This run uses the ASAP7 PDK with modified .lib files. The gates' delay, capacitance and power values were changed, so the results differ from those of the original ASAP7. The other PDK files (.lef, .gds, wire RC) are unchanged.

### config.mk
export PLATFORM = asap7
export DESIGN_NAME = sdram_req_arbiter
export DESIGN_NICKNAME = d
export VERILOG_FILES = /design/src/rtl/sdram_arb_pkg.sv /design/src/rtl/rr_pick.sv /design/src/rtl/sdram_req_arbiter.sv
export SDC_FILE = /design/constraint.sdc
export NUM_CORES = 1
export LEC_CHECK = 0
export BC_NLDM_LIB_FILES = /design/modified/asap7sc7p5t_AO_RVT_FF_nldm_211120.lib /design/modified/asap7sc7p5t_INVBUF_RVT_FF_nldm_220122.lib /design/modified/asap7sc7p5t_OA_RVT_FF_nldm_211120.lib /design/modified/asap7sc7p5t_SIMPLE_RVT_FF_nldm_211120.lib /design/modified/asap7sc7p5t_SEQ_RVT_FF_nldm_220123.lib
export BUFFER_PORTS_ARGS = -buffer_cell BUFx2_ASAP7_75t_R
export CAP_MARGIN = 10
export CELL_PAD_IN_SITES_DETAIL_PLACEMENT = 0
export CELL_PAD_IN_SITES_GLOBAL_PLACEMENT = 1
export CORE_MARGIN = 2
export CORE_UTILIZATION = 30
export CORNER = BC
export DETAILED_ROUTE_END_ITERATION = 8
export PLACE_DENSITY_LB_ADDON = 0.3
export RECOVER_POWER = 100
export SETUP_SLACK_MARGIN = 50.0
export SLEW_MARGIN = 30
export SYNTH_ARGS = -nofsm -noshare
export SYNTH_HDL_FRONTEND = slang
export SYNTH_SLANG_ARGS = --single-unit
### constraint.sdc
# times in ps, capacitances in fF
create_clock -name clock -period 350 [get_ports clock]
set_clock_uncertainty 20 [all_clocks]
set_input_delay 17.5 -clock clock [delete_from_list [all_inputs] [get_ports clock]]
set_output_delay 17.5 -clock clock [all_outputs]
set_load 10 [all_outputs]
### src/rtl/sdram_arb_pkg.sv
// Shared definitions for the SDRAM request arbiter.
//   ADDR_W_DEF / DATA_W_DEF : default SDRAM byte-address and data widths (32 MB x8)
//   arb_state_t             : arbiter FSM states
//   timer_width()           : bits needed for a timer that counts 0..timeout
package sdram_arb_pkg;

    localparam int ADDR_W_DEF = 25;
    localparam int DATA_W_DEF = 8;

    typedef enum logic [1:0] {
        ST_IDLE  = 2'd0,
        ST_ISSUE = 2'd1,
        ST_WAIT  = 2'd2
    } arb_state_t;

    function automatic int timer_width(input int timeout);
        return (timeout < 1) ? 1 : $clog2(timeout + 1);
    endfunction

endpackage

### src/rtl/rr_pick.sv
// Combinational rotating-priority picker.
//   valid  : request vector
//   ptr    : index with highest priority this round
//   onehot : one-hot winner (zero when nothing is valid)
//   idx    : binary index of the winner (zero when nothing is valid)
// The winner is the first valid index >= ptr, wrapping back to 0.
module rr_pick #(
    parameter int N     = 2,
    parameter int IDX_W = (N > 1) ? $clog2(N) : 1
) (
    input  logic [N-1:0]     valid,
    input  logic [IDX_W-1:0] ptr,
    output logic [N-1:0]     onehot,
    output logic [IDX_W-1:0] idx
);

    logic hit;

    // First pass looks at ptr..N-1, second pass wraps to 0..ptr-1.
    always_comb begin
        onehot = '0;
        idx    = '0;
        hit    = 1'b0;
        for (int i = 0; i < N; i++) begin
            if (!hit && valid[i] && (i >= int'(ptr))) begin
                hit       = 1'b1;
                idx       = IDX_W'(i);
                onehot[i] = 1'b1;
            end
        end
        for (int i = 0; i < N; i++) begin
            if (!hit && valid[i]) begin
                hit       = 1'b1;
                idx       = IDX_W'(i);
                onehot[i] = 1'b1;
            end
        end
    end

endmodule

### src/rtl/sdram_req_arbiter.sv
// Shares one SDRAM controller port between NUM_REQ requesters.
// Requester 0 has fixed priority, capped at PRIO_MAX consecutive grants while
// others wait; requesters 1..NUM_REQ-1 are served round-robin. One transaction
// is outstanding at a time; the response is routed back to its owner.
//
// Ports:
//   clock, rst_n              : system clock, async active-low reset
//   req_valid/rw/addr/wdata   : per-requester request (addr/wdata packed by index)
//   req_ack                   : one-cycle accept pulse to the winner
//   rsp_valid/rdata/err       : one-cycle completion pulse, read data, timeout flag
//   sd_valid/rw/addr/wdata    : command strobe and latched fields to the controller
//   sd_busy/done/rdata        : controller back-pressure, completion, read data
//   err                       : sticky timeout flag
//
// state | meaning
// ------+-------------------------------------------------------------
// IDLE  | no transaction; arbitrate and latch the winner's fields
// ISSUE | strobe command to controller once sd_busy is low
// WAIT  | wait for sd_done or timeout, then respond to the winner
module sdram_req_arbiter
    import sdram_arb_pkg::*;
#(
    parameter int NUM_REQ  = 3,
    parameter int ADDR_W   = ADDR_W_DEF,
    parameter int DATA_W   = DATA_W_DEF,
    parameter int PRIO_MAX = 4,
    parameter int TIMEOUT  = 255
) (
    input  logic                      clock,
    input  logic                      rst_n,
    input  logic [NUM_REQ-1:0]        req_valid,
    input  logic [NUM_REQ-1:0]        req_rw,
    input  logic [NUM_REQ*ADDR_W-1:0] req_addr,
    input  logic [NUM_REQ*DATA_W-1:0] req_wdata,
    output logic [NUM_REQ-1:0]        req_ack,
    output logic [NUM_REQ-1:0]        rsp_valid,
    output logic [DATA_W-1:0]         rsp_rdata,
    output logic                      rsp_err,
    output logic                      sd_valid,
    output logic                      sd_rw,
    output logic [ADDR_W-1:0]         sd_addr,
    output logic [DATA_W-1:0]         sd_wdata,
    input  logic                      sd_busy,
    input  logic                      sd_done,
    input  logic [DATA_W-1:0]         sd_rdata,
    output logic                      err
);

    localparam int IDX_W   = $clog2(NUM_REQ);
    localparam int RR_N    = NUM_REQ - 1;
    localparam int RR_W    = (RR_N > 1) ? $clog2(RR_N) : 1;
    localparam int PRIO_W  = $clog2(PRIO_MAX + 1);
    localparam int TIMER_W = timer_width(TIMEOUT);

    arb_state_t           state_q, state_d;
    logic [IDX_W-1:0]     win_q, win_d;
    logic [IDX_W-1:0]     rr_ptr_q, rr_ptr_d;
    logic [PRIO_W-1:0]    prio_q, prio_d;
    logic [TIMER_W-1:0]   timer_q, timer_d;
    logic                 rw_q, rw_d;
    logic [ADDR_W-1:0]    addr_q, addr_d;
    logic [DATA_W-1:0]    wdata_q, wdata_d;
    logic [NUM_REQ-1:0]   rsp_valid_q, rsp_valid_d;
    logic [DATA_W-1:0]    rsp_rdata_q, rsp_rdata_d;
    logic                 rsp_err_q, rsp_err_d;
    logic                 err_q, err_d;

    logic [RR_N-1:0]      pick_onehot;
    logic [RR_W-1:0]      pick_idx;
    logic [RR_W-1:0]      pick_ptr;
    logic                 others_valid;
    logic                 grant0;
    logic [IDX_W-1:0]     win_next;
    logic [NUM_REQ-1:0]   win_onehot;
    logic                 sel_rw;
    logic [ADDR_W-1:0]    sel_addr;
    logic [DATA_W-1:0]    sel_wdata;

    // rr_ptr lives in 1..NUM_REQ-1; the picker works on the 0-based sub-vector.
    assign pick_ptr = RR_W'(rr_ptr_q - IDX_W'(1));

    rr_pick #(
        .N     (RR_N),
        .IDX_W (RR_W)
    ) u_rr_pick (
        .valid  (req_valid[NUM_REQ-1:1]),
        .ptr    (pick_ptr),
        .onehot (pick_onehot),
        .idx    (pick_idx)
    );

    // The picker produces a winner exactly when some requester 1..N-1 is valid.
    assign others_valid = |pick_onehot;
    assign grant0       = req_valid[0] && ((prio_q < PRIO_W'(PRIO_MAX)) || !others_valid);
    assign win_next     = grant0 ? '0 : (IDX_W'(pick_idx) + IDX_W'(1));
    assign win_onehot   = NUM_REQ'(1) << win_q;

    always_comb begin
        sel_rw    = 1'b0;
        sel_addr  = '0;
        sel_wdata = '0;
        for (int i = 0; i < NUM_REQ; i++) begin
            if (win_next == IDX_W'(i)) begin
                sel_rw    = req_rw[i];
                sel_addr  = req_addr[i*ADDR_W +: ADDR_W];
                sel_wdata = req_wdata[i*DATA_W +: DATA_W];
            end
        end
    end

    always_comb begin
        state_d     = state_q;
        win_d       = win_q;
        rr_ptr_d    = rr_ptr_q;
        prio_d      = prio_q;
        timer_d     = timer_q;
        rw_d        = rw_q;
        addr_d      = addr_q;
        wdata_d     = wdata_q;
        rsp_valid_d = '0;
        rsp_rdata_d = rsp_rdata_q;
        rsp_err_d   = 1'b0;
        err_d       = err_q;
        sd_valid    = 1'b0;
        req_ack     = '0;

        case (state_q)
            ST_IDLE: begin
                if (|req_valid) begin
                    win_d   = win_next;
                    rw_d    = sel_rw;
                    addr_d  = sel_addr;
                    wdata_d = sel_wdata;
                    if (grant0) begin
                        if (prio_q != PRIO_W'(PRIO_MAX)) begin
                            prio_d = prio_q + PRIO_W'(1);
                        end
                    end else begin
                        prio_d = '0;
                        if (win_next == IDX_W'(NUM_REQ - 1)) begin
                            rr_ptr_d = IDX_W'(1);
                        end else begin
                            rr_ptr_d = win_next + IDX_W'(1);
                        end
                    end
                    state_d = ST_ISSUE;
                end
            end

            ST_ISSUE: begin
                if (!sd_busy) begin
                    sd_valid = 1'b1;
                    req_ack  = win_onehot;
                    timer_d  = '0;
                    state_d  = ST_WAIT;
                end
            end

            ST_WAIT: begin
                timer_d = timer_q + TIMER_W'(1);
                // Completion takes precedence over a coincident timeout.
                if (sd_done) begin
                    rsp_valid_d = win_onehot;
                    rsp_rdata_d = sd_rdata;
                    state_d     = ST_IDLE;
                end else if (timer_q == TIMER_W'(TIMEOUT)) begin
                    rsp_valid_d = win_onehot;
                    rsp_err_d   = 1'b1;
                    err_d       = 1'b1;
                    state_d     = ST_IDLE;
                end
            end

            default: state_d = ST_IDLE;
        endcase
    end

    always_ff @(posedge clock or negedge rst_n) begin
        if (!rst_n) begin
            state_q     <= ST_IDLE;
            win_q       <= '0;
            rr_ptr_q    <= IDX_W'(1);
            prio_q      <= '0;
            timer_q     <= '0;
            rw_q        <= 1'b0;
            addr_q      <= '0;
            wdata_q     <= '0;
            rsp_valid_q <= '0;
            rsp_rdata_q <= '0;
            rsp_err_q   <= 1'b0;
            err_q       <= 1'b0;
        end else begin
            state_q     <= state_d;
            win_q       <= win_d;
            rr_ptr_q    <= rr_ptr_d;
            prio_q      <= prio_d;
            timer_q     <= timer_d;
            rw_q        <= rw_d;
            addr_q      <= addr_d;
            wdata_q     <= wdata_d;
            rsp_valid_q <= rsp_valid_d;
            rsp_rdata_q <= rsp_rdata_d;
            rsp_err_q   <= rsp_err_d;
            err_q       <= err_d;
        end
    end

    assign sd_rw     = rw_q;
    assign sd_addr   = addr_q;
    assign sd_wdata  = wdata_q;
    assign rsp_valid = rsp_valid_q;
    assign rsp_rdata = rsp_rdata_q;
    assign rsp_err   = rsp_err_q;
    assign err       = err_q;

endmodule

### asap7_excerpts/config.mk
# Excerpt of asap7/config.mk
# The design's config.mk overrides what is set with ?=.
export DONT_USE_CELLS          = *x1p*_ASAP7* *xp*_ASAP7*
export DONT_USE_CELLS          += SDF* ICG*
export PLACE_DENSITY ?= 0.60
export MIN_ROUTING_LAYER       ?= M2
export MIN_CLK_ROUTING_LAYER   ?= M4
export MAX_ROUTING_LAYER       ?= M7
### asap7_excerpts/tech.lef
# Excerpt of asap7/lef/asap7_tech_1x_201209.lef
LAYER M2
  TYPE ROUTING ;
  DIRECTION HORIZONTAL ;
  WIDTH 0.018 ;
  PITCH 0.045 0.036 ;
END M2
LAYER M3
  TYPE ROUTING ;
  DIRECTION VERTICAL ;
  PITCH 0.036 ;
  WIDTH 0.018 ;
END M3
LAYER M4
  TYPE ROUTING ;
  DIRECTION HORIZONTAL ;
  PITCH 0.048 ;
  WIDTH 0.024 ;
END M4
LAYER M5
  TYPE ROUTING ;
  DIRECTION VERTICAL ;
  PITCH 0.048 ;
  WIDTH 0.024 ;
END M5
LAYER M6
  TYPE ROUTING ;
  DIRECTION HORIZONTAL ;
  PITCH 0.064 ;
  WIDTH 0.032 ;
END M6
LAYER M7
  TYPE ROUTING ;
  DIRECTION VERTICAL ;
  PITCH 0.064 ;
  WIDTH 0.032 ;
  TYPE ROUTING ;
  DIRECTION VERTICAL ;
END M7
# Excerpt of asap7/lef/asap7sc7p5t_28_R_1x_220121a.lef
SITE asap7sc7p5t
  CLASS CORE ;
  SIZE 0.054 BY 0.270 ;
END asap7sc7p5t
### asap7_excerpts/setRC.tcl
# Excerpt of asap7/setRC.tcl
# Resistance in kohm and capacitance in fF, per um of wire. Final timing uses extracted values instead.
set_layer_rc -layer M2 -resistance 4.62311E-02 -capacitance 1.84542E-01
set_layer_rc -layer M3 -resistance 3.63251E-02 -capacitance 1.53955E-01
set_layer_rc -layer M4 -resistance 2.03083E-02 -capacitance 1.89434E-01
set_layer_rc -layer M5 -resistance 1.93005E-02 -capacitance 1.71593E-01
set_layer_rc -layer M6 -resistance 1.18619E-02 -capacitance 1.76146E-01
set_layer_rc -layer M7 -resistance 1.25311E-02 -capacitance 1.47030E-01
set_wire_rc -signal -resistance 3.23151E-02 -capacitance 1.73323E-01
set_wire_rc -clock -resistance 5.13971E-02 -capacitance 1.44549E-01
### asap7_excerpts/modified/cells.lib
/* modified .lib (not the original values) */
/* Excerpt of the modified library that the flow read. Cells: for some kinds of gate, the type with
   the most total area after synthesis of run 1. Some cells of the worst setup path after layout of
   run 1 are included. Delay tables are given for some arcs of that path, cut to the rows and
   columns near its slews and loads. Further tables are examples, with their first few index points
   only. Units and nominal conditions, the same in each file, are given once. Everything else is
   left out. */
/* /design/modified/asap7sc7p5t_AO_RVT_FF_nldm_211120.lib (modified) */
library (asap7sc7p5t_AO_RVT_FF_nldm_211120) {
  delay_model : table_lookup;
  capacitive_load_unit (1,ff);
  leakage_power_unit : "1pW";
  time_unit : "1ps";
  voltage_unit : "1V";
  nom_voltage : 0.77;
  lu_table_template (delay_template_7x7_x1) {
    variable_1 : input_net_transition;
    variable_2 : total_output_net_capacitance;
  }
  power_lut_template (power_template_7x7_x1) {
    variable_1 : input_transition_time;
    variable_2 : total_output_net_capacitance;
  }
  cell (AOI211x1_ASAP7_75t_R) {
    area : 0.17496;
    leakage_power () {
      value : 23.2215;
    }
    pin (Y) {
      direction : output;
      function : "(!A1 * !B * !C) + (!A2 * !B * !C)";
      timing () {
        related_pin : "A1";
        timing_sense : negative_unate;
        timing_type : combinational;
        cell_rise (delay_template_7x7_x1) {
          index_1 ("5, 10");
          index_2 ("0.72, 1.44");
          values ( \
            "12.8034, 16.4682", \
            "14.2009, 17.8825" \
          );
        }
      }
      internal_power () {
        related_pin : "C";
        when : "(!A1 * !A2 * !B)";
        rise_power (power_template_7x7_x1) {
          index_1 ("5, 10");
          index_2 ("0.72, 1.44, 2.88");
          values ( \
            "0.285523, 0.290501, 0.294986", \
            "0.279154, 0.282535, 0.287157" \
          );
        }
      }
    }
    pin (A1) {
      direction : input;
      capacitance : 1.11724;
    }
    pin (A2) {
      direction : input;
      capacitance : 1.21634;
    }
    pin (B) {
      direction : input;
      capacitance : 1.18959;
    }
    pin (C) {
      direction : input;
      capacitance : 1.29281;
    }
  }
}
/* /design/modified/asap7sc7p5t_INVBUF_RVT_FF_nldm_220122.lib (modified) */
library (asap7sc7p5t_INVBUF_RVT_FF_nldm_211120) {
  lu_table_template (delay_template_7x7_x1) {
    variable_1 : input_net_transition;
    variable_2 : total_output_net_capacitance;
  }
  cell (BUFx2_ASAP7_75t_R) {
    area : 0.0729;
    leakage_power () {
      value : 46.0987;
    }
    pin (Y) {
      direction : output;
      function : "A";
    }
    pin (A) {
      direction : input;
      capacitance : 0.721303;
    }
  }
  cell (BUFx6f_ASAP7_75t_R) {
    area : 0.1458;
    pin (Y) {
      direction : output;
      function : "A";
      timing () {
        related_pin : "A";
        timing_sense : positive_unate;
        timing_type : combinational;
        cell_rise (delay_template_7x7_x1) {
          index_1 ("5, 10, 20, 40");
          index_2 ("5.76, 11.52");
          values ( \
            "22.1507, 27.2032", \
            "24.8459, 29.8546", \
            "29.2402, 34.2705", \
            "35.2965, 40.4529" \
          );
        }
      }
    }
    pin (A) {
      direction : input;
      capacitance : 1.66645;
    }
  }
  cell (INVx1_ASAP7_75t_R) {
    area : 0.04374;
    leakage_power () {
      value : 26.4191;
    }
    pin (Y) {
      direction : output;
      function : "!A";
    }
    pin (A) {
      direction : input;
      capacitance : 0.779436;
    }
  }
  cell (INVx2_ASAP7_75t_R) {
    area : 0.05832;
    pin (Y) {
      direction : output;
      function : "!A";
      timing () {
        related_pin : "A";
        timing_sense : negative_unate;
        timing_type : combinational;
        cell_fall (delay_template_7x7_x1) {
          index_1 ("40, 80");
          index_2 ("1.44, 2.88, 5.76");
          values ( \
            "8.29054, 11.8701, 17.2738", \
            "10.2434, 14.9922, 22.1741" \
          );
        }
      }
    }
    pin (A) {
      direction : input;
      capacitance : 1.50531;
    }
  }
  cell (INVx3_ASAP7_75t_R) {
    area : 0.0729;
    pin (Y) {
      direction : output;
      function : "!A";
      timing () {
        related_pin : "A";
        timing_sense : negative_unate;
        timing_type : combinational;
        cell_rise (delay_template_7x7_x1) {
          index_1 ("20, 40");
          index_2 ("2.88, 5.76, 11.52");
          values ( \
            "8.90248, 12.2434, 17.4257", \
            "11.9013, 16.3971, 23.2032" \
          );
        }
      }
    }
    pin (A) {
      direction : input;
      capacitance : 2.23377;
    }
  }
}
/* /design/modified/asap7sc7p5t_OA_RVT_FF_nldm_211120.lib (modified) */
library (asap7sc7p5t_OA_RVT_FF_nldm_211120) {
  lu_table_template (delay_template_7x7_x1) {
    variable_1 : input_net_transition;
    variable_2 : total_output_net_capacitance;
  }
  power_lut_template (power_template_7x7_x1) {
    variable_1 : input_transition_time;
    variable_2 : total_output_net_capacitance;
  }
  cell (OAI22x1_ASAP7_75t_R) {
    area : 0.1458;
    leakage_power () {
      value : 67.2437;
    }
    pin (Y) {
      direction : output;
      function : "(!A1 * !A2) + (!B1 * !B2)";
      timing () {
        related_pin : "A1";
        timing_sense : negative_unate;
        timing_type : combinational;
        cell_rise (delay_template_7x7_x1) {
          index_1 ("5, 10, 20");
          index_2 ("0.72, 1.44, 2.88");
          values ( \
            "7.63713, 9.67781, 13.6129", \
            "8.76496, 10.7997, 14.783", \
            "10.4158, 12.8209, 17.1231" \
          );
        }
      }
      internal_power () {
        related_pin : "B2";
        when : "(!A1 * A2 * !B1)";
        rise_power (power_template_7x7_x1) {
          index_1 ("5, 10");
          index_2 ("0.72, 1.44");
          values ( \
            "0.488969, 0.490267", \
            "0.48059, 0.480991" \
          );
        }
      }
    }
    pin (A1) {
      direction : input;
      capacitance : 1.56891;
    }
    pin (A2) {
      direction : input;
      capacitance : 1.7491;
    }
    pin (B1) {
      direction : input;
      capacitance : 1.44675;
    }
    pin (B2) {
      direction : input;
      capacitance : 1.63653;
    }
  }
}
/* /design/modified/asap7sc7p5t_SIMPLE_RVT_FF_nldm_211120.lib (modified) */
library (asap7sc7p5t_SIMPLE_RVT_FF_nldm_250407) {
  lu_table_template (delay_template_7x7) {
    variable_1 : input_net_transition;
    variable_2 : total_output_net_capacitance;
  }
  cell (AND3x1_ASAP7_75t_R) {
    area : 0.08748;
    cell_leakage_power : 35.4653;
    leakage_power () {
      value : 35.4653;
    }
    pin (Y) {
      direction : output;
      function : "(A * B * C)";
    }
    pin (A) {
      direction : input;
      capacitance : 0.810119;
    }
    pin (B) {
      direction : input;
      capacitance : 0.759434;
    }
    pin (C) {
      direction : input;
      capacitance : 0.800317;
    }
  }
  cell (AND3x4_ASAP7_75t_R) {
    area : 0.20412;
    pin (Y) {
      direction : output;
      function : "(A * B * C)";
      timing () {
        related_pin : "C";
        timing_sense : positive_unate;
        timing_type : combinational;
        cell_rise (delay_template_7x7) {
          index_1 ("10, 20");
          index_2 ("2.88, 5.76");
          values ( \
            "36.3853, 41.3477", \
            "38.7663, 43.7233" \
          );
        }
      }
    }
    pin (A) {
      direction : input;
      capacitance : 1.34572;
    }
    pin (B) {
      direction : input;
      capacitance : 1.29048;
    }
    pin (C) {
      direction : input;
      capacitance : 1.33448;
    }
  }
  cell (NAND2x1_ASAP7_75t_R) {
    area : 0.08748;
    cell_leakage_power : 56.9578;
    leakage_power () {
      value : 56.9578;
    }
    pin (Y) {
      direction : output;
      function : "(!A) + (!B)";
      timing () {
        related_pin : "A";
        timing_sense : negative_unate;
        timing_type : combinational;
        cell_rise (delay_template_7x7) {
          index_1 ("5, 10, 20");
          index_2 ("0.72, 1.44");
          values ( \
            "12.3304, 15.5139", \
            "14.9364, 18.139", \
            "19.5479, 23.3585" \
          );
        }
      }
    }
    pin (A) {
      direction : input;
      capacitance : 1.06819;
    }
    pin (B) {
      direction : input;
      capacitance : 1.06974;
    }
  }
  cell (NOR2x1_ASAP7_75t_R) {
    area : 0.08748;
    cell_leakage_power : 33.9459;
    leakage_power () {
      value : 33.9459;
    }
    pin (Y) {
      direction : output;
      function : "(!A * !B)";
      timing () {
        related_pin : "A";
        timing_sense : negative_unate;
        timing_type : combinational;
        cell_rise (delay_template_7x7) {
          index_1 ("5, 10");
          index_2 ("0.72, 1.44");
          values ( \
            "9.95342, 12.7246", \
            "11.7413, 14.6009" \
          );
        }
      }
    }
    pin (A) {
      direction : input;
      capacitance : 1.10033;
    }
    pin (B) {
      direction : input;
      capacitance : 1.11523;
    }
  }
  cell (OR3x1_ASAP7_75t_R) {
    area : 0.08748;
    pin (Y) {
      direction : output;
      function : "(A) + (B) + (C)";
      timing () {
        related_pin : "A";
        timing_sense : positive_unate;
        timing_type : combinational;
        cell_fall (delay_template_7x7) {
          index_1 ("10, 20");
          index_2 ("1.44, 2.88, 5.76");
          values ( \
            "28.321, 33.8585, 43.4659", \
            "32.0212, 37.559, 47.1704" \
          );
        }
      }
    }
    pin (A) {
      direction : input;
      capacitance : 0.784434;
    }
    pin (B) {
      direction : input;
      capacitance : 0.735824;
    }
    pin (C) {
      direction : input;
      capacitance : 0.775522;
    }
  }
  cell (OR4x1_ASAP7_75t_R) {
    area : 0.10206;
    cell_leakage_power : 39.6083;
    leakage_power () {
      value : 39.6083;
    }
    pin (Y) {
      direction : output;
      function : "(A) + (B) + (C) + (D)";
    }
    pin (A) {
      direction : input;
      capacitance : 0.788316;
    }
    pin (B) {
      direction : input;
      capacitance : 0.736374;
    }
    pin (C) {
      direction : input;
      capacitance : 0.734801;
    }
    pin (D) {
      direction : input;
      capacitance : 0.756532;
    }
  }
  cell (TIEHIx1_ASAP7_75t_R) {
    area : 0.04374;
    cell_leakage_power : 0.665931;
    leakage_power () {
      value : 0.665931;
    }
    pin (H) {
      direction : output;
      function : "1";
    }
  }
  cell (XNOR2x2_ASAP7_75t_R) {
    area : 0.16038;
    cell_leakage_power : 72.5516;
    leakage_power () {
      value : 72.5516;
    }
    pin (Y) {
      direction : output;
      function : "(A * B) + (!A * !B)";
      timing () {
        related_pin : "A";
        timing_sense : non_unate;
        timing_type : combinational;
        cell_rise (delay_template_7x7) {
          index_1 ("5, 10, 20");
          index_2 ("1.44, 2.88");
          values ( \
            "27.1632, 30.1335", \
            "28.6768, 31.6542", \
            "31.3259, 34.2995" \
          );
        }
      }
    }
    pin (A) {
      direction : input;
      capacitance : 1.13635;
    }
    pin (B) {
      direction : input;
      capacitance : 1.06506;
    }
  }
}
/* /design/modified/asap7sc7p5t_SEQ_RVT_FF_nldm_220123.lib (modified) */
library (asap7sc7p5t_SEQ_RVT_FF_nldm_220123) {
  lu_table_template (delay_template_7x7) {
    variable_1 : input_net_transition;
    variable_2 : total_output_net_capacitance;
  }
  power_lut_template (passive_power_template_7x1) {
    variable_1 : input_transition_time;
  }
  cell (DFFASRHQNx1_ASAP7_75t_R) {
    area : 0.37908;
    leakage_power () {
      value : 127.75;
    }
    pin (QN) {
      direction : output;
      function : "IQN";
      timing () {
        related_pin : "CLK";
        timing_sense : non_unate;
        timing_type : rising_edge;
        cell_rise (delay_template_7x7) {
          index_1 ("20, 40");
          index_2 ("2.88, 5.76, 11.52");
          values ( \
            "84.4036, 100.568, 128.112", \
            "90.9639, 107.127, 134.66" \
          );
        }
      }
    }
    pin (CLK) {
      direction : input;
      capacitance : 0.513215;
      internal_power () {
        when : "(!D * !RESETN * !SETN * !QN)";
        rise_power (passive_power_template_7x1) {
          index_1 ("5, 10");
          values ( \
            "0.24753, 0.243948" \
          );
        }
      }
    }
    pin (D) {
      direction : input;
      capacitance : 0.635898;
    }
    pin (RESETN) {
      direction : input;
      capacitance : 0.818967;
    }
    pin (SETN) {
      direction : input;
      capacitance : 1.18775;
    }
    ff (IQN,IQNN) {
      clear : "!SETN";
      clocked_on : "CLK";
      next_state : "!D";
      preset : "!RESETN";
    }
  }
}
Results with the modified .lib:
* Word level (Yosys, flattened, before mapping) *
Cells that the tools add are included.

storage, ports and cells
  bits of input ports = 117
  flip-flop bits (word level) = 63
  output and inout bits = 51
  logic and storage cells = 92

operators by class
  bitwise logic cells = 2
  $add $sub $neg = 5
  muxes and demuxes = 38
  reductions and logical operators = 22
  eq/ne operators = 10
  magnitude comparators = 2
  shift operators = 1

operators with widths
  kind                                                                      number
  25-bit two-way mux                                                        3
  8-bit two-way mux                                                         4
  3-bit two-way mux                                                         7
  1-bit two-way mux                                                         17
  8-bit case mux with 2 select lines                                        1
  3-bit AND reduction                                                       4
  2-bit two-way mux                                                         5
  8-bit by 1-bit adder with 8-bit output (second input constant)            1
  8-bit equality test (second input constant)                               1
  3-bit inequality test (second input constant)                             2
  2-bit case mux with 3 select lines                                        1
  2-bit AND reduction                                                       3
  1-bit logical AND                                                         5
  2-bit by 1-bit equality test with 1-bit output (second input constant)    2
  2-bit equality test (second input constant)                               2
  1-bit zero test                                                           4
  2-bit zero test                                                           2
  2-bit inequality test (second input constant)                             2
  3-bit by 1-bit adder with 3-bit output (second input constant)            1
  3-bit < comparator (second input constant)                                1
  3-bit OR reduction                                                        1
  1-bit by 2-bit left shift with 3-bit output (first input constant)        1
  1-bit by 1-bit adder with 2-bit output (second input constant)            1
  2-bit by 1-bit inequality test with 1-bit output (second input constant)  1
  7 further kinds                                                           8

* Logic depth before layout (Yosys ltp) *
Gate-level depths: netlist of run 1.

  depth in word-level cells = 22
  depth in mapped cells = 6
  depth with buffers taken out = 5

* Modules after synthesis *
A second synthesis of run 1 with hierarchy kept.

second synthesis, totals
  cell total of the unflattened synthesis = 409
  area total of the unflattened synthesis = 54.106 µm²

modules (own cells, without submodules)
  module             cells each  area an instance (µm²)  instances
  sdram_req_arbiter  405         53.756                  1
  rr_pick            4           0.350                   1

* Least setup slack after synthesis of run 1 *
OpenSTA, ideal clock, no wires.

  path type = flip-flop to output port
  start = register state_q[1]
  end = output port req_ack[0]
  arrival time = 298.1 ps
  required time = 312.5 ps
  stages on the path, launching flop included = 6
  slack = 14.4 ps
  cell sequence = DFFASRHQNx1 -> INVx1 -> OR3x1 -> BUFx2 -> INVx2 -> AND3x1

on the way
  longest elaborated chain between the ends = 2

RTL lines
  element                                         line                      RTL
  from (decl)                                     sdram_req_arbiter.sv:55   arb_state_t state_q, state_d;
  from (signal assigned)                          sdram_req_arbiter.sv:193  state_q <= state_d;
  2-bit by 1-bit equality test with 1-bit output  sdram_req_arbiter.sv:127  case (state_q)
  3-bit two-way mux                               sdram_req_arbiter.sv:127
  to (decl)                                       sdram_req_arbiter.sv:35   output logic [NUM_REQ-1:0] req_ack,

Every way passes these cells.

* Final worst setup path of run 1 *
  start = register state_q[1]
  end = output port req_ack[2]

The elaborated chain is that of the path after synthesis.

* The excerpt's cells in the synthesized netlist of run 1 *
cells by type
  library cell                   number  area of all instances (µm²)
  DFFASRHQNx1                    63      23.882
  AOI211x1                       32      5.599
  OAI22x1                        32      4.666
  INVx1                          62      2.712
  AND3x1                         17      1.487
  BUFx2                          18      1.312
  NAND2x1                        11      0.962
  OR4x1                          4       0.408
  NOR2x1                         4       0.350
  BUFx6f                         2       0.292
  OR3x1                          3       0.262
  XNOR2x2                        1       0.160
  INVx2                          1       0.058
  TIEHIx1                        1       0.044
  types not in the excerpt (19)  134     15.630
  total                          385     57.824

* Worst setup path after layout of run 1, arc by arc *
Loads are pin plus wire capacitance. Wire resistance can move a delay away from a plain table lookup.

start of the path
  path type = flip-flop to output port
  clock arrival at the launching flip-flop = 88.0 ps

arc by arc
  library cell  arc        edges         input wire delay (ps)  input transition (ps)  fanout  output load (fF)  cell delay (ps)  output arrival (ps)
  DFFASRHQNx1   CLK -> QN  rise -> rise  0.0                    29.7                   2       3.21              89.3             177.2
  INVx2         A -> Y     rise -> fall  0.5                    49.7                   2       2.03              10.3             188.0
  OR3x1         A -> Y     fall -> fall  0.2                    14.0                   2       3.38              36.8             225.1
  INVx3         A -> Y     fall -> rise  0.3                    29.4                   4       6.20              14.3             239.8
  AND3x4        C -> Y     rise -> rise  0.9                    19.0                   1       2.04              37.0             277.6
  BUFx6f        A -> Y     rise -> rise  0.3                    17.0                   1       10.52             30.8             308.8

end of the path
  arrival time = 311.3 ps
  required time = 312.5 ps
  slack = 1.2 ps

Results with the modified .lib:
==> impl_metrics.py, run 1 <==
metrics = {
    "synthesis": {
        "syn_inst": 385,
        "mappedNetlistArea_um2": 57.8,
        "asyncSetResetFlopFracSynth": 1.00,
        "synth-adder-area-share": 0,
        "synth_xor_area_frac": 0.00555,
        "synth_compound_gate_area_share": 0.378,
        "dominant_combinational_cell_family_by_area_after_synthesis": "compound AO/OA/AOI/OAI gates",
        "postSynthRegisterBits": 63,
        "ys_dominant_reg_cell": "DFFASRHQNx1_ASAP7_75t_R",
        "synth-simple-area-share": 0.0948,
        "yosys.cell_types.count": 33,
        "syn_avg_cell_area_um2": 0.150,
        "number_of_warnings_printed_during_yosys_synthesis": 1,
        "synth.yosys.seq_area_share": 0.413,
    },
    "run_status": {
        "violations": "negative hold slack",
        "outcome": "complete, but fails checks",
    },
    "setup_path": {
        "endpoint_kind": "primary output",
        "worst-endpoint-arrival_ps": 311,
        "setup.worst_path.class": "reg2out",
        "maximum_net_fanout_on_the_critical_path": 4,
        "reg2regPathDepth": 7,
        "cp.required_ps": 313,
        "crit_path_start_kind": "flop",
    },
    "drt": {
        "detail-route-antenna-nets": 0,
        "dr.first_iter.drc_count": 82,
        "drt-pass1-iter-count": 5,
        "route.detailed.vias_per_inst": 6.04,
        "avgRoutedWirePerCell_um": 2.02,
        "detailroute.via_count": 6465,
        "routed_wl_um": 2160,
        "drc": 0,
    },
    "sta": {
        "totalNegativeSetupSlack_ps": 0,
        "layout_worst_path_cycle_share": 0.997,
        "report.final.setup_viol": 0,
        "hold_viol": 31,
        "clock.fmax_mhz": 2870,
        "rsz0062_at_grt": "yes",
        "worstMarginPinSlew_ps": 141,
        "whs_ps": -24.4,
        "slew_headroom": 0.559,
        "finalWorstPathRequiredPeriod_ps": 349,
        "report.final.slew_viol_count": 0,
    },
    "clocking": {
        "htreeDepth": 3,
        "clock_tree_from_tritoncts": "done",
        "number_of_clock_buffers_inserted_by_tritoncts": 9,
        "clk_root_buffer_cell": "BUFx4_ASAP7_75t_R",
        "clkSinkCount": 63,
        "clk_latency_ps": 89,
        "clkSlewWorstSetupHoldPaths_ps": 30,
        "clockBufferDepth": 2,
    },
    "power_and_ir_drop": {
        "p_per_cell_area_nw_per_um2": 18100,
        "vdd.ir_drop.worst_v": 0.00492,
        "p_leak_uw": 0.0286,
    },
    "layout": {
        "nFillCells": 923,
        "finalNetCount": 1083,
        "layout-drive-gt1-share": 0.634,
        "fin_util": 0.557,
        "diodes": 0,
        "area.growth.synth_to_final_pct": 79.7,
        "layout.cells.non_filler": 1071,
    },
    "floorplanning": {
        "die-height_um": 17.9,
        "placement_rows": 50,
        "die-width_um": 17.9,
        "die_area_um2": 320,
        "initial_utilization": 0.310,
        "fp.coreArea_um2": 187,
        "io-pin-count": 168,
    },
    "grt": {
        "global_route.overflow_total": 0,
        "grt_first_pass_wirelength_um": 2870,
        "number_of_global_route_vias_before_repair": 5394,
        "grt_max_degree": 34,
        "groute.usage.overall": 0.0700,
    },
    "place": {
        "place.detailed.instances": 707,
        "routabilityCongestion": 0.550,
        "hpwlAfterDp_um": 1390,
        "place.port_buffers": 167,
    },
    "hold_path": {
        "worst_hold_path_type": "in2reg",
        "timing.hold.worst_path_depth": 5,
    },
    "flow_run": {
        "max_capacitance_violation_count": 0,
    },
}
==> power by group <==
| part | internal, uW | total [uW] | switching [uW] |
|---|---|---|---|
| Clock | 53.6 | 166 | 113 |
| Sequential | 307 | 416 | 109 |
| Combinational | 399 | 1290 | 894 |
==> worst max-delay path, stage by stage (launching register included) <==
cell                     delay, ps
DFFASRHQNx1_ASAP7_75t_R         89
INVx2_ASAP7_75t_R               10
OR3x1_ASAP7_75t_R               37
INVx3_ASAP7_75t_R               14
AND3x4_ASAP7_75t_R              37
BUFx6f_ASAP7_75t_R              31
==> registers in the layout (all words and copies together) (netlist names) <==
signal,flops
rsp_valid,3
rsp_err,1
prio_q,3
sd_wdata,8
timer_q,8
rsp_rdata,8
sd_rw,1
win_q,2
state_q,2
err,1
rr_ptr_q,1
sd_addr,25
==> cell usage in the layout, fill, tap and decap left out, types with 14 or more instances in the layout <==
| cell type | instances |
|---|---|
| AO21x1_ASAP7_75t_R | 19 |
| DFFASRHQNx1_ASAP7_75t_R | 63 |
| INVx1_ASAP7_75t_R | 61 |
| BUFx2_ASAP7_75t_R | 500 |
| TIEHIx1_ASAP7_75t_R | 63 |
| BUFx3_ASAP7_75t_R | 20 |
| AND3x1_ASAP7_75t_R | 14 |
| AOI211x1_ASAP7_75t_R | 32 |
| OA211x2_ASAP7_75t_R | 34 |
| OAI21x1_ASAP7_75t_R | 36 |
| OAI22x1_ASAP7_75t_R | 32 |
==> logic make-up (layout without fill, tap and decap cells) <==
| group | after synthesis | in the layout |
|---|---|---|
| compound gates | 166 | 166 |
| xor+xnor | 2 | 2 |
| buf+inv | 95 | 619 |
| flops | 63 | 63 |
| other cells | 1 | 63 |
| simple gates | 58 | 58 |
==> stage by stage <==
stage	worst slack [ps]	total power [uW]	area [um^2]
after floorplan	35.3	1380	60.9
after global placement	24.9	1550	75.2
after detailed placement	23.4	1560	75.2
after CTS	0.237	1850	90.7
after global routing	-10.4	1940	104
final	1.20	1880	104
==> cells in the mapped netlist, types with 3 or more instances <==
cell type,n,area (um^2)
OR4x1_ASAP7_75t_R,4,0.408
BUFx3_ASAP7_75t_R,4,0.350
AOI21x1_ASAP7_75t_R,3,0.350
AND3x1_ASAP7_75t_R,17,1.49
NAND2x2_ASAP7_75t_R,3,0.437
INVx1_ASAP7_75t_R,62,2.71
OA31x2_ASAP7_75t_R,3,0.656
AND4x1_ASAP7_75t_R,6,0.612
BUFx2_ASAP7_75t_R,18,1.31
AOI211x1_ASAP7_75t_R,32,5.60
OA211x2_ASAP7_75t_R,34,3.97
DFFASRHQNx1_ASAP7_75t_R,63,23.9
NOR2x1_ASAP7_75t_R,4,0.350
AND2x2_ASAP7_75t_R,5,0.437
OR2x2_ASAP7_75t_R,3,0.262
BUFx12f_ASAP7_75t_R,4,1.05
OAI21x1_ASAP7_75t_R,36,4.20
OR3x1_ASAP7_75t_R,3,0.262
OA21x2_ASAP7_75t_R,3,0.306
AO21x1_ASAP7_75t_R,20,1.75
NAND2x1_ASAP7_75t_R,11,0.962
OAI22x1_ASAP7_75t_R,32,4.67
==> worst paths after layout <==
check | startpoint | to | slack (ps)
max in group asynchronous | rst_n | rr_ptr_q[0]$_DFFE_PN1P_ | 220
worst min register to register | sd_addr[7]$_DFFE_PN0P_ | sd_addr[7]$_DFFE_PN0P_ | 42
worst max register to register | state_q[1]$_DFFE_PN0P_ | sd_addr[14]$_DFFE_PN0P_ | 5
worst max-delay path | state_q[1]$_DFFE_PN0P_ | req_ack[2] | 1
worst min-delay path | req_wdata[9] | sd_wdata[1]$_DFFE_PN0P_ | -24
min in group asynchronous | rst_n | sd_wdata[2]$_DFFE_PN0P_ | 11
==> repair_timing <==
| action | 4_1_cts | 5_1_grt |
|---|---|---|
| hold buffers | 149 | 180 |
| setup endpoints to repair | 62 | 58 |
| setup buffers | 11 | 4 |
| cloned | 4 | 0 |
| resized for setup | 37 | 6 |
| pin swaps | 29 | 15 |
| endpoints found under the hold margin | 119 | 43 |
==> metal layers <==
layer,vias to the layer above,wire length [um],GRT usage
M4,111,186,0.0272
M7,-,0,0
M5,0,128,0.0331
M1,2476,-,-
M6,0,0,0
M3,390,1140,0.144
M2,3488,710,0.137
==> area by class of cell <==
class / count / area (um^2) / share of cell area
Clock buffer: 10 / 1.09 / 0.0105
Clock inverter: 6 / 0.408 / 0.00393
Inverter: 63 / 2.80 / 0.0269
Multi-Input combinational cell: 226 / 28.0 / 0.270
Sequential cell: 63 / 23.9 / 0.230
Tap cell: 100 / 2.92 / 0.0281
Tie cell: 63 / 2.76 / 0.0265
Timing Repair Buffer: 540 / 42.0 / 0.404
Note: power is estimated with default switching activity, not from simulation.
==> run 2: changes to the inputs <==
--- a/config.mk
+++ b/config.mk
@@ -16,7 +16,7 @@
 export DETAILED_ROUTE_END_ITERATION = 8
 export PLACE_DENSITY_LB_ADDON = 0.3
 export RECOVER_POWER = 100
-export SETUP_SLACK_MARGIN = 50.0
+export SETUP_SLACK_MARGIN = 10.0
 export SLEW_MARGIN = 30
 export SYNTH_ARGS = -nofsm -noshare
 export SYNTH_HDL_FRONTEND = slang
==> constraint.sdc (replaced) <==
# times in ps, capacitances in fF
create_clock -name clock -period 365 [get_ports clock]
set_clock_uncertainty 20 [all_clocks]
set_input_delay 18.25 -clock clock [delete_from_list [all_inputs] [get_ports clock]]
set_output_delay 18.25 -clock clock [all_outputs]
set_load 10 [all_outputs]
Results with the modified .lib:
==> run 2 against run 1 <==
- the run ends with negative hold slack, negative setup slack unresolved
- first-iteration DRC count increased by 44%
- cell area shrank 3.5%
- worst hold slack worse by 2.1 ps
- combinational power shrank 8%
- utilization shrank 1.9 points
- sequential power down 4.8%
- flip-flop and latch count did not move
- worst setup slack worse by 7.4 ps
- non-clock buffer count fell by 23
- routed wire length down 10%
==> impl_metrics.py, run 2 (same netlist as run 1, synthesis figures left out) <==
metrics = {
    "run_status": {
        "outcome": "complete, but fails checks",
        "violations": "negative hold slack, negative setup slack",
    },
    "power_and_ir_drop": {
        "p_leak_uw": 0.0269,
        "vdd.ir_drop.worst_v": 0.00467,
        "total_power_uw": 1750,
        "p_per_cell_area_nw_per_um2": 17400,
    },
    "setup_path": {
        "crit_slowest_cell": "DFFASRHQNx1_ASAP7_75t_R",
        "crit_chain": "BUFx3 > NAND2x1 > AOI21x1 > BUFx2 > BUFx3 > OAI21x1 > OAI22x1",
        "reg2regPathDepth": 7,
        "crit_path_start_kind": "flop",
        "setup.worst_path.end": "sd_addr[2]$_DFFE_PN0P_",
        "cp.required_ps": 412,
        "r2r_setup_slack_ps": -6,
        "worst_setup_path_startpoint": "state_q[1]$_DFFE_PN0P_",
        "worst-endpoint-arrival_ps": 418,
        "worst_path_largest_cell_delay_ps": 79,
        "setup.worst_path.class": "reg2reg",
        "endpoint_kind": "flop",
        "maximum_net_fanout_on_the_critical_path": 9,
        "critPathMostFrequentCell": "BUFx3_ASAP7_75t_R",
        "reg2reg_to": "sd_addr[2]$_DFFE_PN0P_",
        "worst_r2r_startpoint": "state_q[1]$_DFFE_PN0P_",
    },
    "grt": {
        "groute.layer.m2.usage": 0.138,
        "gr-usage-m3": 0.120,
        "global_route.overflow_total": 0,
        "groute.usage.overall": 0.0662,
        "grt_first_pass_wirelength_um": 2740,
        "grt_max_degree": 34,
        "number_of_global_route_vias_before_repair": 5243,
        "top_usage_layer": "M2",
        "m4_usage": 0.0396,
    },
    "sta": {
        "rsz0062_at_grt": "yes",
        "slew_headroom": 0.434,
        "totalNegativeSetupSlack_ps": -56.2,
        "hold_viol": 24,
        "finalWorstPathRequiredPeriod_ps": 371,
        "whs_ps": -26.5,
        "setup_ws_ps": -6.21,
        "clock.fmax_mhz": 2690,
        "worstMarginPinSlew_ps": 181,
        "report.final.slew_viol_count": 0,
        "report.final.setup_viol": 14,
        "layout_worst_path_cycle_share": 1.02,
    },
    "layout": {
        "finalNetCount": 1060,
        "commonest_non_fill_non_tap_cells_in_the_layout": "BUFx2_ASAP7_75t_R, DFFASRHQNx1_ASAP7_75t_R, TIEHIx1_ASAP7_75t_R, INVx1_ASAP7_75t_R, OAI21x1_ASAP7_75t_R",
        "diodes": 0,
        "multiInputGateArea_um2": 27.6,
        "nFillCells": 932,
        "max_ffs_per_register": 25,
        "layout.cells.non_filler": 1048,
        "final_common_cell": "BUFx2_ASAP7_75t_R",
        "seq_area_um2": 23.9,
        "area.growth.synth_to_final_pct": 73.4,
        "fin_util": 0.537,
        "layout-drive-gt1-share": 0.619,
    },
    "floorplanning": {
        "die-height_um": 17.9,
        "die-width_um": 17.9,
        "initial_utilization": 0.310,
        "placement_rows": 50,
        "fp.coreArea_um2": 187,
        "io-pin-count": 168,
        "die_area_um2": 320,
    },
    "place": {
        "place.port_buffers": 167,
        "hpwlAfterDp_um": 1370,
        "place.detailed.instances": 704,
        "routabilityCongestion": 0.551,
    },
    "drt": {
        "routed_wl_um": 1940,
        "m4_length_um": 245,
        "m3_wirelength_um": 869,
        "drt-pass1-iter-count": 4,
        "route.detailed.vias_per_inst": 5.94,
        "detailroute.via_count": 6228,
        "avgRoutedWirePerCell_um": 1.85,
        "dr.first_iter.drc_count": 118,
        "detail-route-antenna-nets": 0,
        "drc": 0,
        "route.layer.m2.wl_um": 702,
    },
    "clocking": {
        "clockBufferDepth": 2,
        "htreeDepth": 3,
        "clk_root_buffer_cell": "BUFx4_ASAP7_75t_R",
        "clkSinkCount": 63,
        "number_of_clock_buffers_inserted_by_tritoncts": 9,
        "clk_latency_ps": 88,
        "clock_tree_from_tritoncts": "done",
        "clkSlewWorstSetupHoldPaths_ps": 32,
    },
    "flow_run": {
        "max_capacitance_violation_count": 0,
    },
    "hold_path": {
        "timing.hold.worst_path_depth": 5,
        "worst_hold_path_type": "in2reg",
    },
}
[run 2: changes by cell type in the layout (fill, tap and decap cells not counted), sizes merged]
| cell | before | now |
|---|---|---|
| BUF | 550 | 527 |
[run 2: through the flow]
| step | area (um^2) | setup WS, ps |
|---|---|---|
| after floorplan | 60.5 | 28.6 |
| after global placement | 74.6 | 48.1 |
| after detailed placement | 74.6 | 44.4 |
| after CTS | 87.6 | -7.94 |
| after global routing | 100 | -17.8 |
| final | 100 | -6.21 |
[run 2: layout make-up]
type	count	share of cell area
clock buffers	10	0.0109
clock inverters	6	0.00480
inverters	63	0.0276
multi-input cells	226	0.275
flip-flops and latches	63	0.238
well taps	100	0.0291
tie cells	63	0.0275
repair buffers	517	0.387
[run 2: worst min path at each step]
stage / startpoint / to / slack, ps
floorplan: rst_n / rr_ptr_q[0]$_DFFE_PN1P_ / -45
global placement: sd_rdata[0] / rsp_rdata[0]$_DFFE_PN0P_ / 18
detailed placement: sd_rdata[0] / rsp_rdata[0]$_DFFE_PN0P_ / 18
CTS: req_addr[30] / sd_addr[5]$_DFFE_PN0P_ / -74
global route: req_addr[61] / sd_addr[11]$_DFFE_PN0P_ / -32
finish: req_wdata[18] / sd_wdata[2]$_DFFE_PN0P_ / -27
[run 2: routing by layer]
| metal | up-vias | part of all wire |
|---|---|---|
| M2 | 3310 | 0.36 |
| M6 | 0 | 0 |
| M4 | 91 | 0.13 |
| M7 | - | 0 |
| M1 | 2430 | - |
| M5 | 0 | 0.065 |
| M3 | 397 | 0.45 |
[run 2: critical path: cells and delay by family, from the launching register on]
family,cells,cell delay (ps)
compound gates,3,62
flops,1,79
simple gates,1,19
buf+inv,3,165
[run 2: where the power goes]
group	switching [uW]	total (uW)	internal, uW
clock	112	165	53.7
sequential	102	396	294
combinational	837	1190	350
total	1050	1750	698
[run 2: what timing repair did]
action                                 4_1_cts  5_1_grt
endpoints found under the hold margin       85       35
hold buffers                               149      175
setup endpoints to repair                    4        5
setup buffers                                4        0
pin swaps                                    1        0
gates resized for setup                      6        1
